--- src/rtl/sm3_msg_pad.sv ---
// SM3 message padder: packs a big-endian 32-bit word stream into 512-bit blocks,
// appends 0x80, zero fill and the 64-bit bit length, and tags first/last blocks.
module sm3_msg_pad #(
  parameter int LEN_W = 64
) (
  input  logic         clk,
  input  logic         rst_n,
  input  logic         in_valid,
  output logic         in_ready,
  input  logic [31:0]  in_data,
  input  logic [2:0]   in_bytes,
  input  logic         in_last,
  output logic         blk_valid,
  input  logic         blk_ready,
  output logic [511:0] blk_data,
  output logic         blk_first,
  output logic         blk_last
);

  // Handshakes: a word moves when in_valid && in_ready, a block when
  // blk_valid && blk_ready; the two are never offered in the same cycle.
  typedef enum logic [1:0] {IDLE, FILL, PAD, OUT} state_t;

  state_t           state_q, state_d;
  logic [3:0]       widx_q, widx_d;
  logic [LEN_W-1:0] cnt_q, cnt_d;
  logic             first_q, first_d;
  logic             fin_q, fin_d;
  logic             pend_q, pend_d;
  logic             tail_q, tail_d;
  logic             fit_q, fit_d;
  logic [31:0]      buf_q [16];
  logic [31:0]      buf_d [16];

  logic             acc;
  logic [4:0]       sh;
  logic [31:0]      tail_word;
  logic [63:0]      len64;

  assign in_ready  = (state_q == FILL);
  assign blk_valid = (state_q == OUT);
  assign blk_first = blk_valid && first_q;
  assign blk_last  = blk_valid && fin_q;
  assign acc       = in_valid && in_ready;
  assign sh        = {in_bytes[1:0], 3'b000};
  assign len64     = 64'(cnt_q);
  // Keep the valid leading bytes, put 0x80 right after them, zero the rest.
  assign tail_word = (in_data & ~(32'hFFFF_FFFF >> sh)) | (32'h8000_0000 >> sh);

  always_comb begin
    for (int i = 0; i < 16; i++) blk_data[480-32*i +: 32] = buf_q[i];
  end

  always_comb begin
    state_d = state_q;
    widx_d  = widx_q;
    cnt_d   = cnt_q;
    first_d = first_q;
    fin_d   = fin_q;
    pend_d  = pend_q;
    tail_d  = tail_q;
    fit_d   = fit_q;
    for (int i = 0; i < 16; i++) buf_d[i] = buf_q[i];

    unique case (state_q)
      IDLE: state_d = FILL;
      FILL: begin
        if (acc) begin
          buf_d[widx_q] = (in_last && !in_bytes[2]) ? tail_word : in_data;
          cnt_d  = cnt_q + LEN_W'({in_bytes, 3'b000});
          widx_d = widx_q + 4'd1;
          if (in_last) begin
            tail_d = 1'b1;
            pend_d = in_bytes[2];
            // Length fits in this block only if the 0x80 word still leaves words 14/15.
            fit_d  = (5'(widx_q) + 5'd1 + 5'(in_bytes[2])) <= 5'd14;
            fin_d  = 1'b0;
            state_d = (widx_q == 4'd15) ? OUT : PAD;
          end else if (widx_q == 4'd15) begin
            fin_d   = 1'b0;
            state_d = OUT;
          end
        end
      end
      PAD: begin
        if (pend_q)                        buf_d[widx_q] = 32'h8000_0000;
        else if (fit_q && widx_q == 4'd14) buf_d[widx_q] = len64[63:32];
        else if (fit_q && widx_q == 4'd15) buf_d[widx_q] = len64[31:0];
        else                               buf_d[widx_q] = 32'h0;
        pend_d = 1'b0;
        widx_d = widx_q + 4'd1;
        if (widx_q == 4'd15) begin
          fin_d   = fit_q;
          state_d = OUT;
        end
      end
      OUT: begin
        if (blk_ready) begin
          first_d = 1'b0;
          widx_d  = 4'd0;
          if (fin_q) begin
            state_d = FILL;
            cnt_d   = '0;
            first_d = 1'b1;
            tail_d  = 1'b0;
          end else if (tail_q) begin
            state_d = PAD;
            fit_d   = 1'b1;
          end else begin
            state_d = FILL;
          end
        end
      end
      default: state_d = IDLE;
    endcase
  end

  always_ff @(posedge clk) begin
    if (!rst_n) begin
      state_q <= IDLE;
      widx_q  <= 4'd0;
      cnt_q   <= '0;
      first_q <= 1'b1;
      fin_q   <= 1'b0;
      pend_q  <= 1'b0;
      tail_q  <= 1'b0;
      fit_q   <= 1'b0;
      for (int i = 0; i < 16; i++) buf_q[i] <= 32'h0;
    end else begin
      state_q <= state_d;
      widx_q  <= widx_d;
      cnt_q   <= cnt_d;
      first_q <= first_d;
      fin_q   <= fin_d;
      pend_q  <= pend_d;
      tail_q  <= tail_d;
      fit_q   <= fit_d;
      for (int i = 0; i < 16; i++) buf_q[i] <= buf_d[i];
    end
  end

  a_legal_bytes : assert property (@(posedge clk) disable iff (!rst_n)
    (in_valid && in_ready) |-> (in_bytes <= 3'd4 && (in_bytes != 3'd0 || in_last)));

endmodule

--- config.mk ---
export PLATFORM = asap7
export DESIGN_NAME = sm3_msg_pad
export DESIGN_NICKNAME = d
export VERILOG_FILES = /design/src/rtl/sm3_msg_pad.sv
export SDC_FILE = /design/constraint.sdc
export NUM_CORES = 1
export LEC_CHECK = 0
export ABC_AREA = 1
export BUFFER_PORTS_ARGS = -buffer_cell BUFx2_ASAP7_75t_R
export CORE_MARGIN = 1
export CORE_UTILIZATION = 57
export CORNER = WC
export DETAILED_ROUTE_END_ITERATION = 6
export GPL_ROUTABILITY_DRIVEN = 1
export GPL_TIMING_DRIVEN = 0
export MAX_ROUTING_LAYER = M5
export PLACE_DENSITY = 0.81
export SLEW_MARGIN = 5
export SYNTH_ARGS = -nofsm -noshare
export SYNTH_HDL_FRONTEND = slang
export SYNTH_SLANG_ARGS = --single-unit
--- constraint.sdc ---
# times in ps, capacitances in fF
create_clock -name clk -period 530 [get_ports clk]
set_input_delay 53 -clock clk [delete_from_list [all_inputs] [get_ports clk]]
set_output_delay 53 -clock clk [all_outputs]
set_load 1 [all_outputs]
==> impl_table.tex, run 1 <==
\begin{tabular}{lr}
\hline
Metric & Value \\
\hline
\multicolumn{2}{l}{\textbf{Logic synthesis}} \\
Most frequent cell after synthesis & INVx1 \\
Fraction of post-synthesis cell area in the top cell type by area & 0.425 \\
Flip-flop and latch count after synthesis & around 600 \\
Cell variety after synth & 35 \\
Synth warnings & 1 \\
Mean area per synthesized cell & between 0.1 and 0.15 µm² \\
Post-synthesis sequential area ratio & 0.425 \\
Cell count after synthesis & $\sim$3300 \\
Dominant cell type by area after synthesis & DFFHQNx1 \\
Post-synth ARST share & 0 \\
Ranking of synthesized cells by instance count & 637 x INVx1, 584 x DFFHQNx1, 470 x OA21x2, 313 x AO21x1, 298 x BUFx2 \\
Most used DFF post-synth & DFFHQNx1 \\
Number of nets produced by synthesis & approximately 3400 \\
Leading cell types by total area after synthesis & DFFHQNx1 43\%, OA21x2 12\%, INVx1 7.0\% \\
Netlist area before placement & 401 µm² \\
\multicolumn{2}{l}{\textbf{Pwr}} \\
LEAKAGE & between 7000 and 8000 nW \\
P per Cell Area & 4440 nW/µm² \\
Max rail drop VDD & 3.45 mV \\
\multicolumn{2}{l}{\textbf{Worst setup path}} \\
CP startpoint & state\_q[0] \\
Kind of end point of the critical path & flop \\
Stages on worst setup path & 8 \\
Required time reported for the critical path endpoint & between 600 and 700 ps \\
RR Endpoint & buf\_q[1][22] \\
Origin of the critical flop-to-flop path & state\_q[0] \\
Crit path to & buf\_q[1][22] \\
Crit Path Category & reg -> reg \\
Worst path max stage delay & $\sim$110 ps \\
Ordered list of cells on the worst path & BUFx6f > NOR2x2 > AO21x2 > BUFx4f > AND2x2 > BUFx2 > OA21x2 > OA21x2 \\
Most used cell, CP & OA21x2 \\
Reg2reg setup slack & 9 ps \\
Worst endpoint data arrival time & approximately 630 ps \\
Cell with the largest stage delay on the worst path & DFFHQNx2 \\
Largest delay contributor family on the critical path & buffers and inverters \\
Worst path buffer plus inverter count & 3 \\
Maximum net fanout on the critical path & 10 \\
Category of the worst setup path launch point & flop \\
Worst r2r path cells & 8 \\
\multicolumn{2}{l}{\textbf{Finish}} \\
Nets@finish & approximately 4000 \\
Fraction of final layout cells with drive strength greater than 1 & 0.438 \\
Final design utilization & 0.673 \\
Area Overhead vs Synth & 16.4\% \\
Non-filler cells, final & 4204 \\
Filler cell count & $\sim$3800 \\
Diodes inserted & 0 \\
Sequential cell area & 170 µm² \\
Area taken by multi-input logic gates & 179 µm² \\
Post-route standard cell area excluding fillers & roughly 470 µm² \\
\multicolumn{2}{l}{\textbf{Timing}} \\
Final worst clock skew & roughly 16 ps \\
Final Hold Violating Endpoints & 0 \\
Final TNS setup & 0 ps \\
Endpoints failing setup & 0 \\
Worst-margin pin slew & between 100 and 150 ps \\
Achievable Freq & around 1900 MHz \\
Final critical-path required period & 521 ps \\
Remaining max-slew budget at the tightest pin & 0.601 \\
Max-slew violation count & 0 \\
Share of the cycle needed by the critical path after routing & 0.982 \\
\multicolumn{2}{l}{\textbf{Placed design}} \\
RD Place Congestion & around 0.73 \\
Sum of net half-perimeters after detailed placement & 9630 µm \\
Cell total after placement & between 4000 and 5000 \\
Port-buffer cells & 554 \\
Cell Area, Placed & 448 µm² \\
\multicolumn{2}{l}{\textbf{Hold path}} \\
Worst min-delay path class & in -> reg \\
\multicolumn{2}{l}{\textbf{Clocking}} \\
Clock tree from TritonCTS & built \\
Clock tree root driver cell & BUFx8 \\
Clock latency at the later pin of the worst-skew pair & around 140 ps \\
Clock transition at the register clock pins on the worst setup and hold paths after CTS & about 25 ps \\
Max H-tree Level & 2 \\
Clock sink count & between 500 and 600 \\
Total CTS buffers & 34 \\
Clock Path Buffers & 3 \\
\multicolumn{2}{l}{\textbf{Status}} \\
Status & finished, final reports clean \\
\multicolumn{2}{l}{\textbf{GRT}} \\
Residual overflow from global routing & 0 \\
Via count of the first global-routing pass & roughly 28000 \\
Maximum number of pins on one net before global-route repair & 26 \\
Combined global-route utilization of all metal layers & 0.225 \\
First-pass GRT wire length & between 15000 and 20000 µm \\
\multicolumn{2}{l}{\textbf{Die}} \\
Die Area & between 800 and 900 µm² \\
Core box area & between 600 and 700 µm² \\
Die span in y & 28.5 µm \\
Die extent in x & 28.5 µm \\
Total I/O pin count & approximately 560 \\
Std-Cell Rows & between 90 and 100 \\
Initial core utilization & 0.578 \\
\multicolumn{2}{l}{\textbf{Routing}} \\
Detailed Routing Iterations Pass 1 & 4 \\
Via count of the routed design & 32500 \\
Remaining design rule violation count & 0 \\
Via-to-Cell Ratio & slightly below 8 \\
DRT iter0 DRCs & between 800 and 900 \\
Total Routed Length & 12200 µm \\
Post-route ant nets & 0 \\
Wire length per cell & around 2.9 µm \\
\multicolumn{2}{l}{\textbf{Job}} \\
Number of max-cap violations & 0 \\
\hline
\end{tabular}
==> area by class of cell <==
| type | instances | area share |
|---|---|---|
| multi-input cells | 1772 | 0.384 |
| clock inverters | 8 | 0.00291 |
| flip-flops and latches | 584 | 0.365 |
| well taps | 243 | 0.0152 |
| repair buffers | 583 | 0.0917 |
| inverters | 645 | 0.0613 |
| plain buffers | 319 | 0.0525 |
| clock buffers | 50 | 0.0274 |
==> worst min-delay path by stage <==
stage / depth (start not counted) / to / slack, ps / from
floorplan: 2 / first_q / 74 / blk_ready
global placement: 1 / cnt_q[47] / 87 / cnt_q[47]
detailed placement: 1 / cnt_q[47] / 87 / cnt_q[47]
CTS: 4 / cnt_q[3] / 4 / in_bytes[0]
global route: 4 / cnt_q[3] / 2 / in_bytes[0]
finish: 4 / cnt_q[3] / 9 / in_bytes[0]
==> per-layer routing <==
| layer | track usage | wire (µm) | vias up |
|---|---|---|---|
| M1 | - | - | 11800 |
| M2 | 0.380 | 4070 | 17600 |
| M3 | 0.368 | 6080 | 2659 |
| M4 | 0.0492 | 1580 | 482 |
| M5 | 0.0435 | 514 | 0 |
| M6 | - | 0 | 0 |
| M7 | - | 0 | - |
==> tightest hold or removal path, cell delays in order <==
cell	delay [ps]
BUFx2	25
BUFx2	33
AO21x1	31
AND3x1	23
==> state kept, by name, summed over array words and instances (netlist names) <==
| name | cells |
|---|---|
| cnt_q | 61 |
| fit_q | 1 |
| state_q | 2 |
| widx_q | 4 |
| fin_q | 1 |
| tail_q | 1 |
| buf_q | 512 |
| first_q | 1 |
| pend_q | 1 |
==> repair_timing <==
action / 4_1_cts / 5_1_grt
endpoints found under the hold margin: 12 / 0
pin swaps: 1 / 4
setup endpoints to repair: 499 / 264
setup buffers: 13 / 4
resized for setup: 47 / 33
hold buffers: 12 / 0
==> power breakdown <==
part	internal, W	switching (W)
combinational	0.0000799	0.000141
clock	0.000402	0.000374
sequential	0.00106	0.00000734
total	0.00154	0.000522
==> cell families (layout without fill, tap and decap cells) <==
| logic type | after synthesis | after routing | share of synthesized area |
|---|---|---|---|
| buffers and inverters | 968 | 1605 | 0.131 |
| flip-flops | 584 | 584 | 0.425 |
| AO/OA/AOI/OAI | 1178 | 1178 | 0.304 |
| XOR/XNOR | 3 | 3 | 0.00120 |
| AND/OR/NAND/NOR | 589 | 589 | 0.138 |
| adder cells (fa/ha/maj) | 2 | 2 | 0.000837 |
==> layout by cell type, fill, tap and decap left out, drive strengths merged, types with 84 or more instances in the layout <==
cell	instances
AND2	171
AND3	85
AO21	313
AOI21	211
BUF	952
DFFHQN	584
INV	651
NAND2	159
NOR2	108
OA21	470
OA211	84
==> per-stage QoR <==
step	total power [W]	setup slack [ps]	hold WS, ps
CTS	0.00206	0.0302	4.30
finish	0.00207	9.45	9.23
detailed placement	0.00132	-83.4	87.0
floorplan	0.00125	27.7	73.6
global placement	0.00131	-82.4	86.9
global route	0.00210	-1.04	1.79
Note: power is estimated with default switching activity, not from simulation.
==> run 2, diff against run 1 <==
--- a/config.mk
+++ b/config.mk
@@ -7,7 +7,7 @@
 export LEC_CHECK = 0
 export ABC_AREA = 1
 export BUFFER_PORTS_ARGS = -buffer_cell BUFx2_ASAP7_75t_R
-export CORE_MARGIN = 1
+export CORE_MARGIN = 2.5
 export CORE_UTILIZATION = 57
 export CORNER = WC
 export DETAILED_ROUTE_END_ITERATION = 6
==> run 2 against run 1 <==
Effect of this change:
- clock power rose by 1%
- via count rose by 0.43%
- highest routed layer unchanged
- largest power group unchanged
- sequential share of layout area shrank 0.086 points
- maximum frequency is 1.4% lower
==> impl_table.tex, run 2 (synthesis gave the netlist of run 1 again) <==
\begin{tabular}{lr}
\hline
Metric & Value \\
\hline
\multicolumn{2}{l}{\textbf{Finish}} \\
Most common cell after layout, fill and taps aside & BUFx2 \\
Registers with the highest flip-flop counts & buf\_q x512, cnt\_q x61, widx\_q x4 \\
Area Overhead vs Synth & 16.7\% \\
Top library cells by usage in the layout, fill and taps aside & 841 x BUFx2, 626 x INVx1, 584 x DFFHQNx1, 470 x OA21x2, 312 x AO21x1 \\
Fraction of final layout cells with drive strength greater than 1 & 0.440 \\
Sequential cell area & approximately 170 µm² \\
Register bank with the most flops & buf\_q \\
Filler cell count & about 3800 \\
Nets@finish & 3983 \\
Area taken by multi-input logic gates & $\sim$180 µm² \\
Diodes inserted & 0 \\
Flip-flop count of the largest register, all copies and words added & 512 \\
\multicolumn{2}{l}{\textbf{Pwr}} \\
P per Cell Area & around 4500 nW/µm² \\
Relative contribution of the clock network to total power & 0.378 \\
Internal power component & 0.00155 W \\
Switching component of the power & approximately 0.00052 W \\
Max rail drop VDD & approximately 3.3 mV \\
Part of the total power dissipated in combinational logic & 0.110 \\
LEAKAGE & 7210 nW \\
Reg power frac & 0.512 \\
Switching power share of the total & 0.251 \\
\multicolumn{2}{l}{\textbf{Routing}} \\
Total Routed Length & approximately 13000 µm \\
M3 wirelength from detailed routing & about 6400 µm \\
Via count of the routed design & 32700 \\
Via-to-Cell Ratio & between 7 and 8 \\
Total routed wire length on the M2 layer & approximately 4300 µm \\
Wire length per cell & around 3.1 µm \\
Detailed-routed wire length on M4 & roughly 1800 µm \\
Detailed Routing Iterations Pass 1 & 7 \\
DRT iter0 DRCs & 852 \\
DR top layer & M5 \\
Remaining design rule violation count & 0 \\
Post-route ant nets & 0 \\
\multicolumn{2}{l}{\textbf{Worst setup path}} \\
Crit Path Category & reg -> reg \\
Worst endpoint data arrival time & 634 ps \\
Maximum net fanout on the critical path & 10 \\
Reg2reg setup slack & between 2 and 2.5 ps \\
Required time reported for the critical path endpoint & around 640 ps \\
Category of the worst setup path launch point & flop \\
Kind of end point of the critical path & flop \\
\multicolumn{2}{l}{\textbf{Placed design}} \\
Sum of net half-perimeters after detailed placement & roughly 10000 µm \\
Port-buffer cells & approximately 550 \\
Pre-CTS setup slack & -80.9 ps \\
RD Place Congestion & $\sim$0.73 \\
\multicolumn{2}{l}{\textbf{Timing}} \\
Final critical-path required period & roughly 530 ps \\
Endpoints failing setup & 0 \\
Remaining max-slew budget at the tightest pin & 0.622 \\
Final worst clock skew & about 15 ps \\
Final TNS setup & 0 ps \\
Worst-margin pin slew & between 100 and 150 ps \\
Final critical-path setup slack & roughly 2.2 ps \\
Achievable Freq & between 1500 and 2000 MHz \\
Final Hold Violating Endpoints & 0 \\
Share of the cycle needed by the critical path after routing & 0.996 \\
Max-slew violation count & 0 \\
\multicolumn{2}{l}{\textbf{Clocking}} \\
Total CTS buffers & 35 \\
Clock latency at the later pin of the worst-skew pair & roughly 140 ps \\
Clock Path Buffers & 3 \\
Clock sink count & roughly 580 \\
Max H-tree Level & 2 \\
Clock tree root driver cell & BUFx8 \\
Clock transition at the register clock pins on the worst setup and hold paths after CTS & 23 ps \\
Clock tree from TritonCTS & built \\
\multicolumn{2}{l}{\textbf{Die}} \\
Std-Cell Rows & 97 \\
Die Area & 993 µm² \\
Core box area & between 600 and 700 µm² \\
Total I/O pin count & approximately 560 \\
Die span in y & between 30 and 40 µm \\
Initial core utilization & 0.578 \\
Die extent in x & about 32 µm \\
\multicolumn{2}{l}{\textbf{GRT}} \\
Via count of the first global-routing pass & about 27000 \\
Residual overflow from global routing & 0 \\
First-pass GRT wire length & about 18000 µm \\
Combined global-route utilization of all metal layers & 0.196 \\
Maximum number of pins on one net before global-route repair & 23 \\
\multicolumn{2}{l}{\textbf{Status}} \\
Status & finished, final reports clean \\
\multicolumn{2}{l}{\textbf{Hold path}} \\
Worst min-delay path class & in -> reg \\
\multicolumn{2}{l}{\textbf{Job}} \\
Number of max-cap violations & 0 \\
\hline
\end{tabular}
==> run 2: cell types whose count changed in the layout (fill, tap and decap cells not counted), moves of 3 or more <==
cell     previous run  this run
NAND2x1           155       152
BUFx2             847       841
BUFx3              43        57
NAND2x2             4         7
==> run 2: path summary, 6_finish.rpt <==
check	from	end	cells past startpoint
max	state_q[1]	cnt_q[57]	9
min	in_data[21]	buf_q[1][245]	4
max reg2reg	state_q[1]	cnt_q[57]	9
min reg2reg	cnt_q[47]	cnt_q[47]	1
==> run 2: per-stage QoR <==
stage	utilization	power [W]	hold WS, ps	cell area [µm²]	instances
CTS	0.671	0.00207	1.79	465	4205
global route	0.674	0.00211	3.46	467	4210
global placement	0.646	0.00132	88.5	448	4121
finish	0.674	0.00208	8.95	467	4210
detailed placement	0.646	0.00132	87.8	448	4121
floorplan	-	0.00125	73.6	401	3324
==> run 2: what timing repair did <==
action,4_1_cts,5_1_grt
pin swaps,1,1
gates resized for setup,42,57
gates cloned,0,0
setup buffers,10,6
endpoints found under the setup margin,511,361
hold buffers,12,0
endpoints found under the hold margin,12,0
==> run 2: final cells by class <==
type / count / share of cell area
multi-input combinational: 1772 / 0.383
tap: 243 / 0.0152
buffer: 322 / 0.0535
clock buffer: 56 / 0.0287
timing repair buffer: 582 / 0.0912
sequential: 584 / 0.364
inverter: 645 / 0.0612
clock inverter: 6 / 0.00240
==> run 2: critical path, stage by stage, from the launching register on <==
cell and delay (ps):
DFFHQNx1 104, INVx4 30, NAND2x2 42, NOR2x1 38
AO21x1 39, BUFx2 53, INVx2 39, BUFx2 79
OAI21x1 43, NOR2x2 18
==> run 2: routing by layer <==
layer,track usage,up-vias
M1,-,11800
M2,0.325,17600
M3,0.316,2792
M4,0.0494,517
M5,0.0416,0
M6,-,0
M7,-,-
==> run 2: power by group through the flow <==
stage	Sequential (W)	Clock (W)	Combinational [W]
after global placement	0.00110	0	0.000214
after floorplan	0.00110	0	0.000149
after global routing	0.00107	0.000812	0.000236
final	0.00107	0.000787	0.000229
after detailed placement	0.00110	0	0.000215
after CTS	0.00107	0.000781	0.000221
==> run 3, diff against run 2 <==
--- a/config.mk
+++ b/config.mk
@@ -6,7 +6,7 @@
 export NUM_CORES = 1
 export LEC_CHECK = 0
 export ABC_AREA = 1
-export BUFFER_PORTS_ARGS = -buffer_cell BUFx2_ASAP7_75t_R
+export BUFFER_PORTS_ARGS = -buffer_cell BUFx3_ASAP7_75t_R
 export CORE_MARGIN = 2.5
 export CORE_UTILIZATION = 57
 export CORNER = WC
==> run 3 against run 2 <==
Effect of this change:
- via count down 0.10%
- first-iteration DRC count down 1.9%
- critical path type unchanged
- maximum frequency down 0.68%
- sequential cell count unchanged
- the run now ends with negative setup slack unresolved
- worst hold slack worse by 0.88 ps
- utilization up 0.97 points
- register-to-register slack worse by 4 ps
- critical endpoint is now buf_q[1][49]
==> impl_table.tex, run 3 (synthesis gave the netlist of run 1 again) <==
\begin{tabular}{lr}
\hline
Metric & Value \\
\hline
\multicolumn{2}{l}{\textbf{Finish}} \\
Nets@finish & a little under 4000 \\
Diodes inserted & 0 \\
Register bank with the most flops & buf\_q \\
Final design utilization & 0.684 \\
Fraction of final layout cells with drive strength greater than 1 & 0.439 \\
Top library cells by usage in the layout, fill and taps aside & 626 x INVx1, 605 x BUFx3, 583 x DFFHQNx1, 470 x OA21x2, 312 x AO21x1 \\
Non-filler cells, final & between 4000 and 5000 \\
Area Overhead vs Synth & 18.3\% \\
Most common cell after layout, fill and taps aside & INVx1 \\
Flip-flop count of the largest register, all copies and words added & about 510 \\
Registers with the highest flip-flop counts & buf\_q x512, cnt\_q x61, widx\_q x4 \\
\multicolumn{2}{l}{\textbf{Timing}} \\
Setup repair after global routing missed its margin & true \\
Remaining max-slew budget at the tightest pin & 0.617 \\
Final critical-path setup slack & -1.37 ps \\
Worst-margin pin slew & between 100 and 150 ps \\
Worst hold slack across all endpoints & 8.08 ps \\
Final TNS setup & -1.37 ps \\
Achievable Freq & between 1500 and 2000 MHz \\
Max-slew violation count & 0 \\
Final worst clock skew & 16.8 ps \\
Endpoints failing setup & 1 \\
Final critical-path required period & 531 ps \\
Share of the cycle needed by the critical path after routing & 1.00 \\
Final Hold Violating Endpoints & 0 \\
\multicolumn{2}{l}{\textbf{Clocking}} \\
Total CTS buffers & 34 \\
Clock latency at the later pin of the worst-skew pair & about 140 ps \\
Max H-tree Level & 2 \\
Clock transition at the register clock pins on the worst setup and hold paths after CTS & roughly 25 ps \\
Clock Path Buffers & 3 \\
Clock tree root driver cell & BUFx8 \\
Clock sink count & 584 \\
Clock tree from TritonCTS & built \\
\multicolumn{2}{l}{\textbf{Routing}} \\
Detailed-routed wire length on M4 & 1820 µm \\
Wire length per cell & about 3.1 µm \\
Via count of the routed design & 32600 \\
M3 wirelength from detailed routing & 6350 µm \\
DRT iter0 DRCs & 836 \\
Remaining design rule violation count & 0 \\
Via-to-Cell Ratio & 7.76 \\
Post-route ant nets & 0 \\
Total Routed Length & around 13000 µm \\
Detailed Routing Iterations Pass 1 & 4 \\
Total routed wire length on the M2 layer & about 4300 µm \\
\multicolumn{2}{l}{\textbf{Pwr}} \\
P per Cell Area & between 4000 and 5000 nW/µm² \\
Max rail drop VDD & 4.34 mV \\
LEAKAGE & a little under 8000 nW \\
Pwr Total & between 0.002 and 0.0025 W \\
\multicolumn{2}{l}{\textbf{Hold path}} \\
Hold EP & buf\_q[1][242] \\
Hold wc startpoint & in\_data[18] \\
Worst min-delay path class & in -> reg \\
Hold path depth & 4 \\
\multicolumn{2}{l}{\textbf{Die}} \\
Core box area & 693 µm² \\
Total I/O pin count & $\sim$560 \\
Std-Cell Rows & 97 \\
Die Area & approximately 990 µm² \\
Die span in y & 31.5 µm \\
Initial core utilization & 0.578 \\
Die extent in x & around 32 µm \\
\multicolumn{2}{l}{\textbf{Worst setup path}} \\
Category of the worst setup path launch point & flop \\
Worst r2r path cells & 9 \\
Reg2reg setup slack & -1 ps \\
Maximum net fanout on the critical path & 10 \\
Kind of end point of the critical path & flop \\
Origin of the critical flop-to-flop path & state\_q[1] \\
RR Endpoint & buf\_q[1][49] \\
CP startpoint & state\_q[1] \\
Required time reported for the critical path endpoint & 640 ps \\
Crit Path Category & reg -> reg \\
Worst endpoint data arrival time & approximately 640 ps \\
\multicolumn{2}{l}{\textbf{GRT}} \\
First-pass GRT wire length & around 18000 µm \\
Maximum number of pins on one net before global-route repair & 24 \\
Via count of the first global-routing pass & approximately 27000 \\
Residual overflow from global routing & 0 \\
Combined global-route utilization of all metal layers & 0.197 \\
\multicolumn{2}{l}{\textbf{Placed design}} \\
Cell total after placement & 4121 \\
Port-buffer cells & around 550 \\
Sum of net half-perimeters after detailed placement & approximately 10000 µm \\
RD Place Congestion & around 0.73 \\
\multicolumn{2}{l}{\textbf{Job}} \\
Number of max-cap violations & 0 \\
\multicolumn{2}{l}{\textbf{Status}} \\
Status & finished, violations left \\
Failing checks & negative setup slack \\
\hline
\end{tabular}
-- run 3: area by class of cell --
| cell class | count | area (µm²) |
|---|---|---|
| buffer | 320 | 24.7 |
| multi-input combinational | 1772 | 179 |
| fill | 3758 | 219 |
| tap | 243 | 7.09 |
| clock buffer | 55 | 13.2 |
| clock inverter | 3 | 0.292 |
| sequential | 584 | 170 |
| timing repair buffer | 582 | 50.8 |
| inverter | 645 | 28.6 |
-- run 3: worst max path at each step --
stage / end / slack [ps] / depth (start not counted)
6_report: buf_q[1][49] / -1 / 9
5_1_grt: buf_q[1][49] / -1 / 9
4_1_cts: buf_q[1][164] / 0.3 / 8
3_5_place_dp: buf_q[1][20] / -82 / 8
3_3_place_gp: buf_q[1][115] / -80 / 8
2_1_floorplan: cnt_q[45] / 28 / 9
-- run 3: metal layers --
metal  global-route usage  share of wire
M2                  0.321           0.33
M3                  0.312           0.48
M4                 0.0567           0.14
M5                 0.0443          0.051
M6                      -              0
M7                      -              0
-- run 3: report_power, final --
group | switching, W | internal [W] | total [W]
sequential | 0.00000747 | 0.00106 | 0.00107
combinational | 0.000143 | 0.0000874 | 0.000236
clock | 0.000360 | 0.000404 | 0.000764
-- run 3: what timing repair did --
item,CTS,global route
hold endpoints to repair,13,0
setup buffers,11,4
endpoints found under the setup margin,496,286
hold buffers,13,0
resized for setup,48,42
pin swaps,1,2
-- run 3: per-stage QoR --
step / setup slack [ps] / instance area, µm²
final: -1.37 / 474
after global routing: -1.36 / 474
after CTS: 0.323 / 472
after detailed placement: -82.4 / 456
after global placement: -79.5 / 456
after floorplan: 27.7 / 401
-- run 3: critical path, stage by stage, from the launching register on --
cell,delay (ps)
DFFHQNx1,111
INVx4,34
NOR2x2,29
AO21x2,62
AND2x2,44
BUFx3,45
INVx2,34
BUFx2,63
OA211x2,53
BUFx2,26
